## src/rtl/load_writeback.sv

```systemverilog
// Load/writeback stage: formats load data from memory and drives the
// register-file write port. Non-load results are forwarded with one cycle of
// latency. Loads wait for a one-cycle memory response, and a bounded counter
// aborts the wait if the response never arrives.
module load_writeback #(
  parameter int unsigned TIMEOUT_CYCLES = 15
) (
  input  logic        clk,
  input  logic        areset,
  input  logic        in_valid,
  output logic        in_ready,
  input  logic [4:0]  in_rd,
  input  logic        in_regwrite,
  input  logic        in_is_load,
  input  logic [2:0]  in_funct3,
  input  logic [1:0]  in_addr_lo,
  input  logic [31:0] in_result,
  input  logic        mem_rvalid,
  input  logic [31:0] mem_rdata,
  output logic        WE3,
  output logic [4:0]  A3,
  output logic [31:0] WD3,
  output logic        load_err
);

  typedef enum logic {IDLE = 1'b0, WAIT = 1'b1} state_e;

  // Counter value seen on the last WAIT cycle that is still allowed to
  // receive a response; the counter starts at 0 on the first WAIT cycle.
  localparam logic [7:0] LAST_COUNT = 8'(TIMEOUT_CYCLES - 1);

  state_e      state_q, state_d;
  logic [4:0]  rd_q, rd_d;
  logic        regwrite_q, regwrite_d;
  logic [2:0]  funct3_q, funct3_d;
  logic [1:0]  addr_q, addr_d;
  logic [7:0]  cnt_q, cnt_d;
  logic        we3_q, we3_d;
  logic [4:0]  a3_q, a3_d;
  logic [31:0] wd3_q, wd3_d;
  logic        err_q, err_d;

  // Misaligned half/word accesses and unused funct3 codes are rejected.
  function automatic logic loadIsBad(input logic [2:0] f3, input logic [1:0] lo);
    logic bad;
    bad = 1'b0;
    case (f3)
      3'b000, 3'b100: bad = 1'b0;
      3'b001, 3'b101: bad = lo[0];
      3'b010:         bad = (lo != 2'b00);
      default:        bad = 1'b1;
    endcase
    return bad;
  endfunction

  // Select the byte or half lane from the aligned word and extend it.
  function automatic logic [31:0] formatLoad(input logic [2:0] f3, input logic [1:0] lo,
                                             input logic [31:0] word);
    logic [7:0]  byteLane;
    logic [15:0] halfLane;
    logic [31:0] res;
    case (lo)
      2'd0:    byteLane = word[7:0];
      2'd1:    byteLane = word[15:8];
      2'd2:    byteLane = word[23:16];
      default: byteLane = word[31:24];
    endcase
    halfLane = lo[1] ? word[31:16] : word[15:0];
    case (f3)
      3'b000:  res = {{24{byteLane[7]}}, byteLane};
      3'b001:  res = {{16{halfLane[15]}}, halfLane};
      3'b010:  res = word;
      3'b100:  res = {24'd0, byteLane};
      3'b101:  res = {16'd0, halfLane};
      default: res = 32'd0;
    endcase
    return res;
  endfunction

  // Ops are only taken while no load is outstanding.
  assign in_ready = (state_q == IDLE);

  // Next-state and next-output logic; write/error strobes default to idle.
  always_comb begin
    state_d    = state_q;
    rd_d       = rd_q;
    regwrite_d = regwrite_q;
    funct3_d   = funct3_q;
    addr_d     = addr_q;
    cnt_d      = cnt_q;
    we3_d      = 1'b0;
    a3_d       = a3_q;
    wd3_d      = wd3_q;
    err_d      = 1'b0;
    case (state_q)
      IDLE: begin
        if (in_valid) begin
          if (!in_is_load) begin
            we3_d = in_regwrite && (in_rd != 5'd0);
            a3_d  = in_rd;
            wd3_d = in_result;
          end else if (loadIsBad(in_funct3, in_addr_lo)) begin
            err_d = 1'b1;
          end else begin
            rd_d       = in_rd;
            regwrite_d = in_regwrite;
            funct3_d   = in_funct3;
            addr_d     = in_addr_lo;
            cnt_d      = 8'd0;
            state_d    = WAIT;
          end
        end
      end
      WAIT: begin
        if (mem_rvalid) begin
          we3_d   = regwrite_q && (rd_q != 5'd0);
          a3_d    = rd_q;
          wd3_d   = formatLoad(funct3_q, addr_q, mem_rdata);
          cnt_d   = 8'd0;
          state_d = IDLE;
        end else if (cnt_q == LAST_COUNT) begin
          err_d   = 1'b1;
          cnt_d   = 8'd0;
          state_d = IDLE;
        end else begin
          cnt_d = cnt_q + 8'd1;
        end
      end
      default: state_d = IDLE;
    endcase
  end

  // State and registered write-port outputs, cleared asynchronously.
  always_ff @(posedge clk or negedge areset) begin
    if (!areset) begin
      state_q    <= IDLE;
      rd_q       <= 5'd0;
      regwrite_q <= 1'b0;
      funct3_q   <= 3'd0;
      addr_q     <= 2'd0;
      cnt_q      <= 8'd0;
      we3_q      <= 1'b0;
      a3_q       <= 5'd0;
      wd3_q      <= 32'd0;
      err_q      <= 1'b0;
    end else begin
      state_q    <= state_d;
      rd_q       <= rd_d;
      regwrite_q <= regwrite_d;
      funct3_q   <= funct3_d;
      addr_q     <= addr_d;
      cnt_q      <= cnt_d;
      we3_q      <= we3_d;
      a3_q       <= a3_d;
      wd3_q      <= wd3_d;
      err_q      <= err_d;
    end
  end

  assign WE3      = we3_q;
  assign A3       = a3_q;
  assign WD3      = wd3_q;
  assign load_err = err_q;

endmodule
```

## config.mk

```make
export PLATFORM = asap7
export DESIGN_NAME = load_writeback
export DESIGN_NICKNAME = d
export VERILOG_FILES = /design/src/rtl/load_writeback.sv
export SDC_FILE = /design/constraint.sdc
export NUM_CORES = 1
export LEC_CHECK = 0
export ABC_CLOCK_PERIOD_IN_PS = 355
export BUFFER_PORTS_ARGS = -buffer_cell BUFx2_ASAP7_75t_R
export CORE_MARGIN = 0.5
export CORE_UTILIZATION = 48
export CORNER = TC
export DETAILED_ROUTE_END_ITERATION = 8
export PLACE_DENSITY = 0.73
export SLEW_MARGIN = 20
export SYNTH_ARGS = -nofsm -noshare
export SYNTH_HDL_FRONTEND = slang
export SYNTH_SLANG_ARGS = --single-unit
export TNS_END_PERCENT = 50
```

## constraint.sdc

```tcl
# times in ps, capacitances in fF
create_clock -name clk -period 355 [get_ports clk]
set_clock_uncertainty 5 [all_clocks]
set_input_delay 35.5 -clock clk [delete_from_list [all_inputs] [get_ports clk]]
set_output_delay 35.5 -clock clk [all_outputs]
set_load 3 [all_outputs]
```

## asap7_excerpts/config.mk

```make
# Excerpt of asap7/config.mk
# The design's config.mk overrides what is set with ?=.
export DONT_USE_CELLS          = *x1p*_ASAP7* *xp*_ASAP7*
export DONT_USE_CELLS          += SDF* ICG*
export MIN_ROUTING_LAYER       ?= M2
export MIN_CLK_ROUTING_LAYER   ?= M4
export MAX_ROUTING_LAYER       ?= M7
```

## asap7_excerpts/tech.lef

```lef
# Excerpt of asap7/lef/asap7_tech_1x_201209.lef
LAYER M1
  TYPE ROUTING ;
  DIRECTION VERTICAL ;
  PITCH 0.036 ;
  WIDTH 0.018 ;
END M1
LAYER M2
  TYPE ROUTING ;
  DIRECTION HORIZONTAL ;
  WIDTH 0.018 ;
  PITCH 0.045 0.036 ;
END M2
LAYER M3
  TYPE ROUTING ;
  DIRECTION VERTICAL ;
  PITCH 0.036 ;
  WIDTH 0.018 ;
END M3
LAYER M4
  TYPE ROUTING ;
  DIRECTION HORIZONTAL ;
  PITCH 0.048 ;
  WIDTH 0.024 ;
END M4
LAYER M5
  TYPE ROUTING ;
  DIRECTION VERTICAL ;
  PITCH 0.048 ;
  WIDTH 0.024 ;
END M5
LAYER M6
  TYPE ROUTING ;
  DIRECTION HORIZONTAL ;
  PITCH 0.064 ;
  WIDTH 0.032 ;
END M6
LAYER M7
  TYPE ROUTING ;
  DIRECTION VERTICAL ;
  PITCH 0.064 ;
  WIDTH 0.032 ;
  TYPE ROUTING ;
  DIRECTION VERTICAL ;
END M7
# Excerpt of asap7/lef/asap7sc7p5t_28_R_1x_220121a.lef
SITE asap7sc7p5t
  CLASS CORE ;
  SIZE 0.054 BY 0.270 ;
END asap7sc7p5t
```

## asap7_excerpts/setRC.tcl

```tcl
# Excerpt of asap7/setRC.tcl
# Resistance in kohm and capacitance in fF, per um of wire. Final timing uses extracted values instead.
set_layer_rc -layer M2 -resistance 4.62311E-02 -capacitance 1.84542E-01
set_layer_rc -layer M3 -resistance 3.63251E-02 -capacitance 1.53955E-01
set_layer_rc -layer M4 -resistance 2.03083E-02 -capacitance 1.89434E-01
set_layer_rc -layer M5 -resistance 1.93005E-02 -capacitance 1.71593E-01
set_layer_rc -layer M6 -resistance 1.18619E-02 -capacitance 1.76146E-01
set_layer_rc -layer M7 -resistance 1.25311E-02 -capacitance 1.47030E-01
set_wire_rc -signal -resistance 3.23151E-02 -capacitance 1.73323E-01
set_wire_rc -clock -resistance 5.13971E-02 -capacitance 1.44549E-01
```

## asap7_excerpts/cells.lib

```liberty
/* An excerpt, not the whole library; the values are those that the flow read. Cells: for some kinds
   of gate, the type with the most total area after synthesis of run 1. It also covers part of the
   worst setup path after synthesis of run 1. Some of that path's arcs have their delay table, with
   only the index points near the path's slews and loads. Where several tables fit an arc's edges,
   the slowest sets its delay; tables that set no delay on this path are left out. All files have
   the units and conditions of the first. Everything else is left out. */
/* asap7/lib/NLDM/asap7sc7p5t_AO_RVT_TT_nldm_211120.lib.gz */
library (asap7sc7p5t_AO_RVT_TT_nldm_211120) {
  delay_model : table_lookup;
  capacitive_load_unit (1,ff);
  leakage_power_unit : "1pW";
  time_unit : "1ps";
  voltage_unit : "1V";
  nom_temperature : 25;
  nom_voltage : 0.7;
  operating_conditions (PVT_0P7V_25C) {
    process : 1;
    temperature : 25;
    voltage : 0.7;
  }
  lu_table_template (delay_template_7x7_x1) {
    variable_1 : input_net_transition;
    variable_2 : total_output_net_capacitance;
  }
  cell (AOI221x1_ASAP7_75t_R) {
    area : 0.20412;
    leakage_power () {
      value : 109.734;
    }
    pin (Y) {
      direction : output;
      function : "(!A1 * !B1 * !C) + (!A1 * !B2 * !C) + (!A2 * !B1 * !C) + (!A2 * !B2 * !C)";
      timing () {
        related_pin : "B2";
        timing_sense : negative_unate;
        timing_type : combinational;
        when : "(A1 * !A2 * B1 * !C)";
        cell_rise (delay_template_7x7_x1) {
          index_1 ("5, 10, 20");
          index_2 ("0.72, 1.44");
          values ( \
            "13.506, 17.7106", \
            "14.8802, 19.101", \
            "17.4617, 21.7238" \
          );
        }
      }
    }
    pin (A1) {
      direction : input;
      capacitance : 0.882277;
      rise_capacitance : 0.86557;
      fall_capacitance : 0.882277;
    }
    pin (A2) {
      direction : input;
      capacitance : 0.835462;
      rise_capacitance : 0.826787;
      fall_capacitance : 0.835462;
    }
    pin (B1) {
      direction : input;
      capacitance : 0.88196;
      rise_capacitance : 0.869518;
      fall_capacitance : 0.88196;
    }
    pin (B2) {
      direction : input;
      capacitance : 0.841105;
      rise_capacitance : 0.8349;
      fall_capacitance : 0.841105;
    }
    pin (C) {
      direction : input;
      capacitance : 0.869254;
      rise_capacitance : 0.869254;
      fall_capacitance : 0.868518;
    }
  }
}
/* asap7/lib/NLDM/asap7sc7p5t_INVBUF_RVT_TT_nldm_220122.lib.gz */
library (asap7sc7p5t_INVBUF_RVT_TT_nldm_211120) {
  lu_table_template (delay_template_7x7_x1) {
    variable_1 : input_net_transition;
    variable_2 : total_output_net_capacitance;
  }
  cell (BUFx12f_ASAP7_75t_R) {
    area : 0.26244;
    pin (Y) {
      direction : output;
      function : "A";
      timing () {
        related_pin : "A";
        timing_sense : positive_unate;
        timing_type : combinational;
        cell_fall (delay_template_7x7_x1) {
          index_1 ("5, 10, 20, 40");
          index_2 ("5.76, 11.52");
          values ( \
            "16.2531, 18.6136", \
            "18.1214, 20.4883", \
            "21.6225, 23.9807", \
            "27.5888, 30.0249" \
          );
        }
      }
    }
    pin (A) {
      direction : input;
      capacitance : 2.34288;
      rise_capacitance : 2.34288;
      fall_capacitance : 2.34141;
    }
  }
  cell (INVx3_ASAP7_75t_R) {
    area : 0.0729;
    pin (Y) {
      direction : output;
      function : "!A";
      timing () {
        related_pin : "A";
        timing_sense : negative_unate;
        timing_type : combinational;
        cell_fall (delay_template_7x7_x1) {
          index_1 ("40, 80, 160");
          index_2 ("2.88, 5.76, 11.52");
          values ( \
            "14.5221, 19.9901, 28.1584", \
            "19.1248, 26.7309, 38.0251", \
            "24.9279, 35.4328, 51.2369" \
          );
        }
      }
    }
    pin (A) {
      direction : input;
      capacitance : 1.76686;
      rise_capacitance : 1.76574;
      fall_capacitance : 1.76686;
    }
  }
}
/* asap7/lib/NLDM/asap7sc7p5t_OA_RVT_TT_nldm_211120.lib.gz */
library (asap7sc7p5t_OA_RVT_TT_nldm_211120) {
  lu_table_template (delay_template_7x7_x1) {
    variable_1 : input_net_transition;
    variable_2 : total_output_net_capacitance;
  }
  cell (OA211x2_ASAP7_75t_R) {
    area : 0.11664;
    pin (Y) {
      direction : output;
      function : "(A1 * B * C) + (A2 * B * C)";
      timing () {
        related_pin : "C";
        timing_sense : positive_unate;
        timing_type : combinational;
        when : "(A1 * A2 * B)";
        cell_fall (delay_template_7x7_x1) {
          index_1 ("20, 40");
          index_2 ("1.44, 2.88");
          values ( \
            "42.104, 46.1781", \
            "49.774, 53.8421" \
          );
        }
      }
    }
    pin (A1) {
      direction : input;
      capacitance : 0.488092;
      rise_capacitance : 0.483123;
      fall_capacitance : 0.488092;
    }
    pin (A2) {
      direction : input;
      capacitance : 0.516908;
      rise_capacitance : 0.516651;
      fall_capacitance : 0.516908;
    }
    pin (B) {
      direction : input;
      capacitance : 0.393812;
      rise_capacitance : 0.393812;
      fall_capacitance : 0.387549;
    }
    pin (C) {
      direction : input;
      capacitance : 0.404454;
      rise_capacitance : 0.404454;
      fall_capacitance : 0.395856;
    }
  }
  cell (OA21x2_ASAP7_75t_R) {
    area : 0.10206;
    leakage_power () {
      value : 177.822;
    }
    pin (Y) {
      direction : output;
      function : "(A1 * B) + (A2 * B)";
    }
    pin (A1) {
      direction : input;
      capacitance : 0.554684;
      rise_capacitance : 0.547145;
      fall_capacitance : 0.554684;
    }
    pin (A2) {
      direction : input;
      capacitance : 0.584891;
      rise_capacitance : 0.583924;
      fall_capacitance : 0.584891;
    }
    pin (B) {
      direction : input;
      capacitance : 0.572654;
      rise_capacitance : 0.572654;
      fall_capacitance : 0.565111;
    }
  }
}
/* asap7/lib/NLDM/asap7sc7p5t_SEQ_RVT_TT_nldm_220123.lib */
library (asap7sc7p5t_SEQ_RVT_TT_nldm_220123) {
  lu_table_template (delay_template_7x7) {
    variable_1 : input_net_transition;
    variable_2 : total_output_net_capacitance;
  }
  cell (DFFASRHQNx1_ASAP7_75t_R) {
    area : 0.37908;
    leakage_power () {
      value : 288.555;
    }
    pin (QN) {
      direction : output;
      function : "IQN";
      timing () {
        related_pin : "CLK";
        timing_sense : non_unate;
        timing_type : rising_edge;
        cell_rise (delay_template_7x7) {
          index_1 ("5, 10");
          index_2 ("2.88, 5.76");
          values ( \
            "65.0016, 79.1087", \
            "66.7304, 80.8384" \
          );
        }
      }
    }
    pin (CLK) {
      direction : input;
      capacitance : 0.462899;
      rise_capacitance : 0.462899;
      fall_capacitance : 0.461096;
    }
    pin (D) {
      direction : input;
      capacitance : 0.561679;
      rise_capacitance : 0.561679;
      fall_capacitance : 0.558755;
    }
    pin (RESETN) {
      direction : input;
      capacitance : 0.73979;
      rise_capacitance : 0.73979;
      fall_capacitance : 0.737324;
    }
    pin (SETN) {
      direction : input;
      capacitance : 1.07945;
      rise_capacitance : 1.07724;
      fall_capacitance : 1.07945;
    }
    ff (IQN,IQNN) {
      clear : "!SETN";
      clocked_on : "CLK";
      next_state : "!D";
      preset : "!RESETN";
    }
  }
}
/* asap7/lib/NLDM/asap7sc7p5t_SIMPLE_RVT_TT_nldm_211120.lib.gz */
library (asap7sc7p5t_SIMPLE_RVT_TT_nldm_211120) {
  lu_table_template (delay_template_7x7_x1) {
    variable_1 : input_net_transition;
    variable_2 : total_output_net_capacitance;
  }
  cell (AND3x1_ASAP7_75t_R) {
    area : 0.08748;
    pin (Y) {
      direction : output;
      function : "(A * B * C)";
      timing () {
        related_pin : "B";
        timing_sense : positive_unate;
        timing_type : combinational;
        cell_fall (delay_template_7x7_x1) {
          index_1 ("5, 10, 20");
          index_2 ("0.72, 1.44");
          values ( \
            "14.5214, 17.1845", \
            "16.3601, 19.0343", \
            "19.7583, 22.4385" \
          );
        }
      }
    }
    pin (A) {
      direction : input;
      capacitance : 0.589755;
      rise_capacitance : 0.589102;
      fall_capacitance : 0.589755;
    }
    pin (B) {
      direction : input;
      capacitance : 0.553015;
      rise_capacitance : 0.553015;
      fall_capacitance : 0.541101;
    }
    pin (C) {
      direction : input;
      capacitance : 0.55229;
      rise_capacitance : 0.55229;
      fall_capacitance : 0.539277;
    }
  }
  cell (OR4x1_ASAP7_75t_R) {
    area : 0.10206;
    pin (Y) {
      direction : output;
      function : "(A) + (B) + (C) + (D)";
      timing () {
        related_pin : "B";
        timing_sense : positive_unate;
        timing_type : combinational;
        cell_fall (delay_template_7x7_x1) {
          index_1 ("5, 10, 20");
          index_2 ("0.72, 1.44");
          values ( \
            "34.338, 38.4063", \
            "35.3552, 39.434", \
            "37.5363, 41.6042" \
          );
        }
      }
    }
    pin (A) {
      direction : input;
      capacitance : 0.596175;
      rise_capacitance : 0.596175;
      fall_capacitance : 0.592498;
    }
    pin (B) {
      direction : input;
      capacitance : 0.551855;
      rise_capacitance : 0.541074;
      fall_capacitance : 0.551855;
    }
    pin (C) {
      direction : input;
      capacitance : 0.547777;
      rise_capacitance : 0.537029;
      fall_capacitance : 0.547777;
    }
    pin (D) {
      direction : input;
      capacitance : 0.567232;
      rise_capacitance : 0.554792;
      fall_capacitance : 0.567232;
    }
  }
}
```

## Cells and area after synthesis of run 1, for the excerpt's cell types

Instances and area:

| library cell | number | area of all instances (µm²) |
|---|---|---|
| DFFASRHQNx1 | 59 | 22.366 |
| AOI221x1 | 24 | 4.899 |
| OA21x2 | 36 | 3.674 |
| AND3x1 | 34 | 2.974 |
| OA211x2 | 15 | 1.750 |
| OR4x1 | 11 | 1.123 |
| BUFx12f | 1 | 0.262 |
| INVx3 | 1 | 0.073 |
| types not in the excerpt (22) | 227 | 17.860 |
| total | 408 | 54.981 |

## Slew, load and delay along the worst setup path after synthesis of run 1

No wires, ideal clock.

- Path type: reg-to-reg
- Launch clock arrival: 0.0 ps

Arcs:

| library cell | arc | edges | input slew (ps) | fanout | load capacitance (fF) | arc delay (ps) | output arrival (ps) |
|---|---|---|---|---|---|---|---|
| DFFASRHQNx1 | CLK->QN | rise->rise | 0.0 | 5 | 4.24 | 69.9 | 69.9 |
| INVx3 | A->Y | rise->fall | 50.6 | 10 | 5.91 | 22.0 | 92.0 |
| OA211x2 | C->Y | fall->fall | 24.8 | 1 | 0.55 | 41.4 | 133.4 |
| OR4x1 | B->Y | fall->fall | 12.5 | 2 | 1.07 | 37.9 | 171.3 |
| AND3x1 | B->Y | fall->fall | 16.5 | 1 | 1.20 | 20.4 | 191.6 |
| BUFx6f | A->Y | fall->fall | 11.4 | 7 | 7.63 | 21.7 | 213.3 |
| BUFx12f | A->Y | fall->fall | 13.4 | 10 | 8.78 | 20.5 | 233.8 |
| AOI221x1 | B2->Y | fall->rise | 10.5 | 1 | 0.56 | 14.1 | 247.9 |

- Arrival time: 247.9 ps
- Required time: 321.7 ps
- Path slack: 73.8 ps

==> metrics.yaml, run 1 <==
rows: 39
multi_input_area_sq_um: 26.9
dieArea_sq_um: 137
drive_gt1_frac: 0.403
leakagePower_nw: 49.5
ys_types: 30
tightest_slew_ps: 120
cts_root_buffer: "BUFx4"
yosys_warnings: 1
yosysSeqAreaShare: 0.407
holdCritPathClass: "input pin to register"
cts_tree: "done"
fin_ws_ps: 44.4
power_density_nw_per_um2: 9690
finalNonFillerCells: 698
grt_pass1_wl_microns: 2130
placed_cell_area_sq_um: 67.7
status: "completed"
core_sq_um: 112
diodes: 0
finish.utilization: 0.642
critPathRequiredTime_ps: 393
track_usage: 0.123
gp_congestion: 0.576
finalHoldViolations: 0
io_buffers: 119
path_class: "register to register"
rsz0062_at_grt: "false"
syn_area_sq_um: 55.0
finalPower_mw: 0.697
fin_crit_sh: 0.875
synth_top_flop_cell: "DFFASRHQNx1"
yosysTopAreaCell: "DFFASRHQNx1"
cts_buffer_depth: 2
die_h_microns: 11.7
startpoint_type: "register"
rr_worst_depth: 6
wl_microns: 1340
grt_start_max_net_pins: 43
worstSetupEndpointType: "register"
avgSynthCellArea_sq_um: 0.135
fillers: 648
grt_pass1_vias: 4561
wl_m4_microns: 155
regArea_sq_um: 22.4
htree_num_levels: 3
slew_headroom: 0.624
async_reset_ff_frac: 1.00
ir_drop_mv: 4.67
start_util: 0.491
ios: 120
clk_latency_ps: 61
vias: 4725
slew_viol_final: 0
arrival_ps: 348
worstHoldPathCells: 3
setup-tns-final_ps: 0
setup_viol: 0
placed_cells: 649
drt_iter0_drc: 89
min_period_ps: 311
drt-m2-wl_microns: 456
synth_area_leaders: "DFFASRHQNx1 41%, AOI221x1 8.9%, OA21x2 6.7%, NAND2x1 6.2%, INVx1 6.0%"
dp_hpwl_microns: 1010
overflow: 0
cts.sink_count: 59
crit_fanout: 10
fmax_mhz: 3220
drv_cap: 0
ys_ff_latch: 59
yosys.area.top_type_share: 0.407
drt-vias-per-instance: 6.77
drc: 0
syn_to_final_growth_pct: 30.8
dr_wl_m3_microns: 680
die_x_microns: 11.7
worst_hold_slack_ps: 1.94
dpl_worst_slack_ps: 52.6
drt-wirelength-per-cell_microns: 1.92
design_area_sq_um: 71.9
cts_made_buffers: 9
ant_nets: 0
cts.clk_slew.worst_paths_ps: 21
synth_cells: 408
finalNetCount: 695
drt-pass1-iter-count: 2
==> sequential cells by signal, summed over array words and instances, names as in the netlist <==
register    count
rd_q            5
funct3_q        3
addr_q          2
state_q         1
cnt_q           8
load_err        1
regwrite_q      1
WE3             1
A3              5
WD3            32
==> layout make-up <==
| cell class | instances | area share |
|---|---|---|
| inverters | 77 | 0.0473 |
| multi-input cells | 244 | 0.374 |
| repair buffers | 165 | 0.176 |
| clock inverters | 3 | 0.00324 |
| tie cells | 59 | 0.0359 |
| flip-flops and latches | 59 | 0.311 |
| clock buffers | 13 | 0.0215 |
| well taps | 78 | 0.0316 |
==> where the power goes <==
part           total (mW)  internal [mW]  switching, mW
clock               0.156         0.0820         0.0739
combinational       0.274          0.126          0.147
sequential          0.267          0.228         0.0388
==> critical path, cell delays in order (launching register included) <==
cell	delay (ps)
DFFASRHQNx1	93
INVx1	46
AND3x1	41
OR2x2	45
AOI22x1	19
BUFx2	25
AOI221x1	14
==> Yosys cell counts, types with 11 or more instances <==
| cell | count |
|---|---|
| INVx1 | 76 |
| OA211x2 | 15 |
| AND3x1 | 34 |
| AOI221x1 | 24 |
| AO21x1 | 13 |
| OA21x2 | 36 |
| DFFASRHQNx1 | 59 |
| BUFx2 | 20 |
| OR3x1 | 11 |
| NAND2x1 | 39 |
| OR4x1 | 11 |
| AND2x2 | 13 |
==> routing by layer <==
metal,vias to the layer above,track usage,share of wire
M3,347,0.254,0.51
M6,0,0,0
M5,0,0.0413,0.037
M4,73,0.0353,0.12
M7,-,0,0
M1,1764,-,-
M2,2541,0.271,0.34
==> worst paths after layout <==
kind / end / start / slack (ps)
worst max-delay path: WD3[13]$_DFFE_PN0P_ / funct3_q[0]$_DFFE_PN0P_ / 44
worst min-delay path: WD3[9]$_DFFE_PN0P_ / mem_rdata[25] / 2
worst max register to register: WD3[13]$_DFFE_PN0P_ / funct3_q[0]$_DFFE_PN0P_ / 44
worst min register to register: A3[3]$_DFFE_PN0P_ / A3[3]$_DFFE_PN0P_ / 53
max in group asynchronous: cnt_q[3]$_DFFE_PN0P_ / areset / 287
min in group asynchronous: WE3$_DFF_PN0_ / areset / 15
==> logic make-up (layout without fill, tap and decap cells) <==
group	Yosys count	count (layout)	share of synthesized area
AND/OR/NAND/NOR	124	124	0.205
AO/OA/AOI/OAI	120	120	0.284
buffers and inverters	104	258	0.104
flip-flops	59	59	0.407
other	1	59	0.000796
==> cells in the final DEF (no fill, tap or decap), types with 2 or more instances in the layout <==
cell	n
AOI21x1	7
DFFASRHQNx1	59
AND3x1	34
OR4x1	11
OR2x2	3
OR3x1	11
OA21x2	36
AND2x2	13
AOI221x1	24
NOR2x1	6
TIEHIx1	59
BUFx4	9
AO21x1	13
AND4x1	2
AO22x1	8
AND5x1	2
BUFx8	2
INVx3	3
OAI21x1	6
AOI22x1	8
OA211x2	15
NAND2x1	39
INVx1	76
BUFx3	11
BUFx2	153
NOR3x1	2
==> repair_timing <==
action,in CTS,in global routing
hold endpoints to repair,41,3
setup buffers,0,0
hold buffers,30,3
setup endpoints to repair,0,0
gates resized for setup,0,0
Note: power is estimated with default switching activity, not from simulation.
==> inputs of run 2 (changes only) <==
ABC_AREA = 1   (was unset)
PLACE_DENSITY = 0.71   (was 0.73)
==> metrics.yaml, run 2 <==
fin_crit_sh: 0.849
synth_area_leaders: "DFFASRHQNx1 34%, OAI21x1 15%, NAND2x1 9.4%, NOR3x1 5.9%, AO21x1 5.8%"
ir_drop_mv: 3.28
yosysTopAreaCell: "DFFASRHQNx1"
largest_reg_flops: 32
io_buffers: 119
netSwitchingPower_mw: 0.348
cts_tree: "done"
ant_nets: 0
p_sw_frac: 0.431
drc: 0
wl_microns: 1400
vias: 5120
drive_gt1_frac: 0.296
tightest_slew_ps: 138
yosys-top-cells-count: "84 x OAI21x1, 71 x INVx1, 70 x NAND2x1"
dr_wl_m3_microns: 692
die_x_microns: 12.6
drt-wirelength-per-cell_microns: 1.74
diodes: 0
final_common_cell: "BUFx2"
status: "completed"
rows: 42
syn_area_sq_um: 65.0
core_sq_um: 131
grt_pass1_vias: 5073
cts.sink_count: 59
ios: 120
drt-m2-wl_microns: 513
critPathRequiredTime_ps: 393
grt_start_max_net_pins: 39
path_class: "register to register"
critPathLaunch: "funct3_q[1]$_DFFE_PN0P_"
worst_hold_slack_ps: 5.26
cts.clk_slew.worst_paths_ps: 20
dp_hpwl_microns: 1050
reg2reg_from: "funct3_q[1]$_DFFE_PN0P_"
cts_buffer_depth: 2
r2r_end: "WD3[9]$_DFFE_PN0P_"
yosysSeqAreaShare: 0.344
setup-tns-final_ps: 0
start_util: 0.496
seqPwrFrac: 0.310
cts_root_buffer: "BUFx4"
startpoint_type: "register"
dieArea_sq_um: 160
drt-vias-per-instance: 6.37
yosysMostFrequentCell: "OAI21x1"
fmax_mhz: 3320
pwr-share-clk: 0.193
syn_to_final_growth_pct: 26.5
rrSetupSlack_ps: 54
slew_headroom: 0.569
drt_iter0_drc: 78
drt-pass1-iter-count: 2
topRoutingLayerUsed: "M5"
drv_cap: 0
crit_fanout: 24
synth_top_flop_cell: "DFFASRHQNx1"
leakagePower_nw: 55.5
setup_viol: 0
yosys.area.top_type_share: 0.344
final_cell_mix: "167 x BUFx2, 84 x OAI21x1, 70 x INVx1, 70 x NAND2x1"
yosys_warnings: 1
p_int_mw: 0.460
avgSynthCellArea_sq_um: 0.130
finalHoldViolations: 0
ys_ff_latch: 59
die_h_microns: 12.6
overflow: 0
rsz0062_at_grt: "false"
holdCritPathClass: "input pin to asynchronous set/reset pin"
ys_types: 36
wl_m4_microns: 114
worstSetupEndpointType: "register"
cts_made_buffers: 9
min_period_ps: 301
finalPower_mw: 0.808
clk_latency_ps: 62
cts_setup_buffers: 0
rr_worst_depth: 7
async_reset_ff_frac: 1.00
arrival_ps: 339
slew_viol_final: 0
finalNetCount: 796
track_usage: 0.112
p_comb_frac: 0.496
synth_cells: 501
gp_congestion: 0.558
htree_num_levels: 3
grt_pass1_wl_microns: 2300
power_density_nw_per_um2: 9830
-- run 2: worst max path at each step --
stage / to / slack (ps) / cells after the start
after floorplan: WD3[27]$_DFFE_PN0P_ / 82 / 7
after CTS: WD3[9]$_DFFE_PN0P_ / 57 / 7
after global routing: WD3[9]$_DFFE_PN0P_ / 44 / 7
after detailed placement: WD3[9]$_DFFE_PN0P_ / 56 / 7
final: WD3[9]$_DFFE_PN0P_ / 54 / 7
after global placement: WD3[9]$_DFFE_PN0P_ / 62 / 7
-- run 2: layout make-up --
type / count / area (sq um)
Inverter: 76 / 3.48
Timing Repair Buffer: 175 / 13.5
Clock buffer: 14 / 1.69
Tie cell: 59 / 2.58
Tap cell: 84 / 2.45
Multi-Input combinational cell: 336 / 36.0
Fill cell: 736 / 48.8
Sequential cell: 59 / 22.4
Clock inverter: 1 / 0.0729
-- run 2: cell families after synthesis --
logic type / share of synthesized area
and+or+nand+nor: 0.287
AOI/OAI and AO/OA: 0.255
buffers and inverters: 0.101
DFF: 0.344
xor gates and xnor gates: 0.0126
other: 0.000673
-- run 2: what timing repair did --
item,4_1_cts,5_1_grt
hold endpoints to repair,58,0
hold buffers,47,0
gates resized for setup,0,0
-- run 2: worst max-delay path, stage by stage, from the launching register on --
cell and delay (ps):
DFFASRHQNx1 87, NAND2x1 30, INVx3 31, NAND2x1 17, AOI21x1 18, BUFx6f 37
NOR3x1 28, OAI21x1 18
-- run 2: stage by stage --
step | utilization | std cells | setup slack, ps | area [sq um]
6_report | 0.627 | 804 | 53.7 | 82.2
5_1_grt | 0.627 | 804 | 44.0 | 82.2
4_1_cts | 0.627 | 804 | 56.7 | 82.2
3_5_place_dp | 0.588 | 742 | 56.3 | 77.0
3_3_place_gp | 0.583 | 740 | 61.6 | 76.4
2_1_floorplan | - | 559 | 81.7 | 67.5
-- run 2: power by group through the flow --
stage	sequential (mW)	combinational (mW)	clock (mW)
4_1_cts	0.251	0.402	0.159
6_report	0.251	0.401	0.156
3_3_place_gp	0.255	0.385	0
5_1_grt	0.253	0.422	0.166
3_5_place_dp	0.256	0.392	0
2_1_floorplan	0.250	0.324	0
-- run 2: routing by layer --
metal | vias up | global-route usage
M7 | - | 0
M6 | 0 | 0
M5 | 0 | 0.0509
M4 | 87 | 0.0303
M3 | 295 | 0.227
M2 | 2747 | 0.241
M1 | 1991 | -
==> inputs of run 3 (changes only) <==
ABC_CLOCK_PERIOD_IN_PS = 280   (was 355)
clock period = 280 ps   (was 355 ps; I/O delays follow)
==> metrics.yaml, run 3 (synthesis gave the netlist of run 2 again) <==
drt_iter0_drc: 132
final_common_cell: "BUFx2"
slew_headroom: 0.646
cts_root_buffer: "BUFx4"
cts.clk_slew.worst_paths_ps: 21
overflow: 0
drc: 0
ant_nets: 0
r2r_end: "WD3[5]$_DFFE_PN0P_"
holdPathEnd: "WD3[2]$_DFFE_PN0P_"
vias: 5527
leakagePower_nw: 63.3
grt.m2_usage: 0.248
wl_microns: 1500
drt-wirelength-per-cell_microns: 1.69
slew_viol_final: 0
rr_worst_depth: 6
dieArea_sq_um: 160
setup-tns-final_ps: 0
reg2reg_from: "state_q$_DFF_PN0_"
ir_drop_mv: 4.46
htree_num_levels: 3
dp_hpwl_microns: 1100
rrSetupSlack_ps: 6
die_h_microns: 12.6
finish.utilization: 0.677
finalNetCount: 879
worstSetupEndpointType: "register"
core_sq_um: 131
finalNonFillerCells: 888
placed_cells: 761
regArea_sq_um: 22.4
track_usage: 0.119
power_density_nw_per_um2: 12100
status: "completed"
diodes: 0
startpoint_type: "register"
fmax_mhz: 3650
largest_reg_flops: 32
crit_fanout: 32
rows: 42
arrival_ps: 325
min_from: "mem_rdata[18]"
grt_pass1_wl_microns: 2450
use_m4: 0.0291
grt_busiest_layer: "M3"
grt_start_max_net_pins: 36
path_class: "register to register"
cts_buffer_depth: 2
fin_ws_ps: 6.00
cts_made_buffers: 9
die_x_microns: 12.6
drt-pass1-iter-count: 3
fin_crit_sh: 0.979
drive_gt1_frac: 0.369
finalHoldViolations: 0
setup_viol: 0
syn_to_final_growth_pct: 36.4
tightest_slew_ps: 113
min_period_ps: 274
io_buffers: 119
drt-vias-per-instance: 6.22
fillers: 690
ios: 120
worstHoldPathCells: 5
gr-usage-m3: 0.257
grt_pass1_vias: 5380
dpl_worst_slack_ps: 3.77
cts.sink_count: 59
start_util: 0.496
multi_input_area_sq_um: 36.0
cts_tree: "done"
holdCritPathClass: "input pin to register"
gp_congestion: 0.583
worst_hold_slack_ps: 3.59
clk_latency_ps: 62
rsz0062_at_grt: "false"
finalPower_mw: 1.07
placed_cell_area_sq_um: 78.6
final_cell_mix: "224 x BUFx2, 84 x OAI21x1, 70 x INVx1, 70 x NAND2x1"
drv_cap: 0
critPathRequiredTime_ps: 331
design_area_sq_um: 88.7
==> run 3: cell types whose count changed in the layout (fill, tap and decap cells not counted) <==
cell / previous run / this run
INVx4: 0 / 1
BUFx12f: 1 / 0
BUFx2: 167 / 224
BUFx8: 4 / 2
INVx3: 3 / 4
BUFx6f: 4 / 11
BUFx10: 0 / 1
BUFx4f: 0 / 1
BUFx3: 3 / 23
BUFx16f: 1 / 0
==> run 3: repair_timing <==
action                                 in CTS  in global routing
resized for setup                           0                  3
hold buffers                              103                  1
setup endpoints to repair                   0                 22
endpoints found under the hold margin      75                  1
setup buffers                               0                  5
==> run 3: cell type report <==
cell class / instances / share of cell area
multi-input cells: 336 / 0.406
tie cells: 59 / 0.0291
clock buffers: 13 / 0.0174
repair buffers: 258 / 0.225
well taps: 84 / 0.0276
inverters: 76 / 0.0393
flip-flops and latches: 59 / 0.252
clock inverters: 3 / 0.00263
==> run 3: worst max-delay path, cell delays in order, from the launching register on <==
cell,delay [ps]
DFFASRHQNx1,73
AND3x1,42
INVx2,19
AND2x4,26
BUFx6f,30
NAND2x1,33
OAI21x1,16
==> run 3: report_power, final <==
| group | internal [mW] | leakage [nW] | switching [mW] |
|---|---|---|---|
| Combinational | 0.229 | 51.3 | 0.329 |
| Clock | 0.104 | 2.18 | 0.0954 |
| Sequential | 0.280 | 9.83 | 0.0358 |
==> run 3: worst max-delay path by stage <==
stage / start / to
5_1_grt: addr_q[1]$_DFFE_PN0P_ / WD3[29]$_DFFE_PN0P_
6_report: state_q$_DFF_PN0_ / WD3[5]$_DFFE_PN0P_
3_3_place_gp: addr_q[1]$_DFFE_PN0P_ / WD3[21]$_DFFE_PN0P_
4_1_cts: addr_q[1]$_DFFE_PN0P_ / WD3[27]$_DFFE_PN0P_
2_1_floorplan: state_q$_DFF_PN0_ / WD3[27]$_DFFE_PN0P_
3_5_place_dp: addr_q[1]$_DFFE_PN0P_ / WD3[27]$_DFFE_PN0P_
==> run 3: layer usage <==
layer	wire (microns)	vias to the layer above
M6	0	0
M3	791	345
M4	132	84
M7	0	-
M1	-	2158
M2	516	2940
M5	62	0
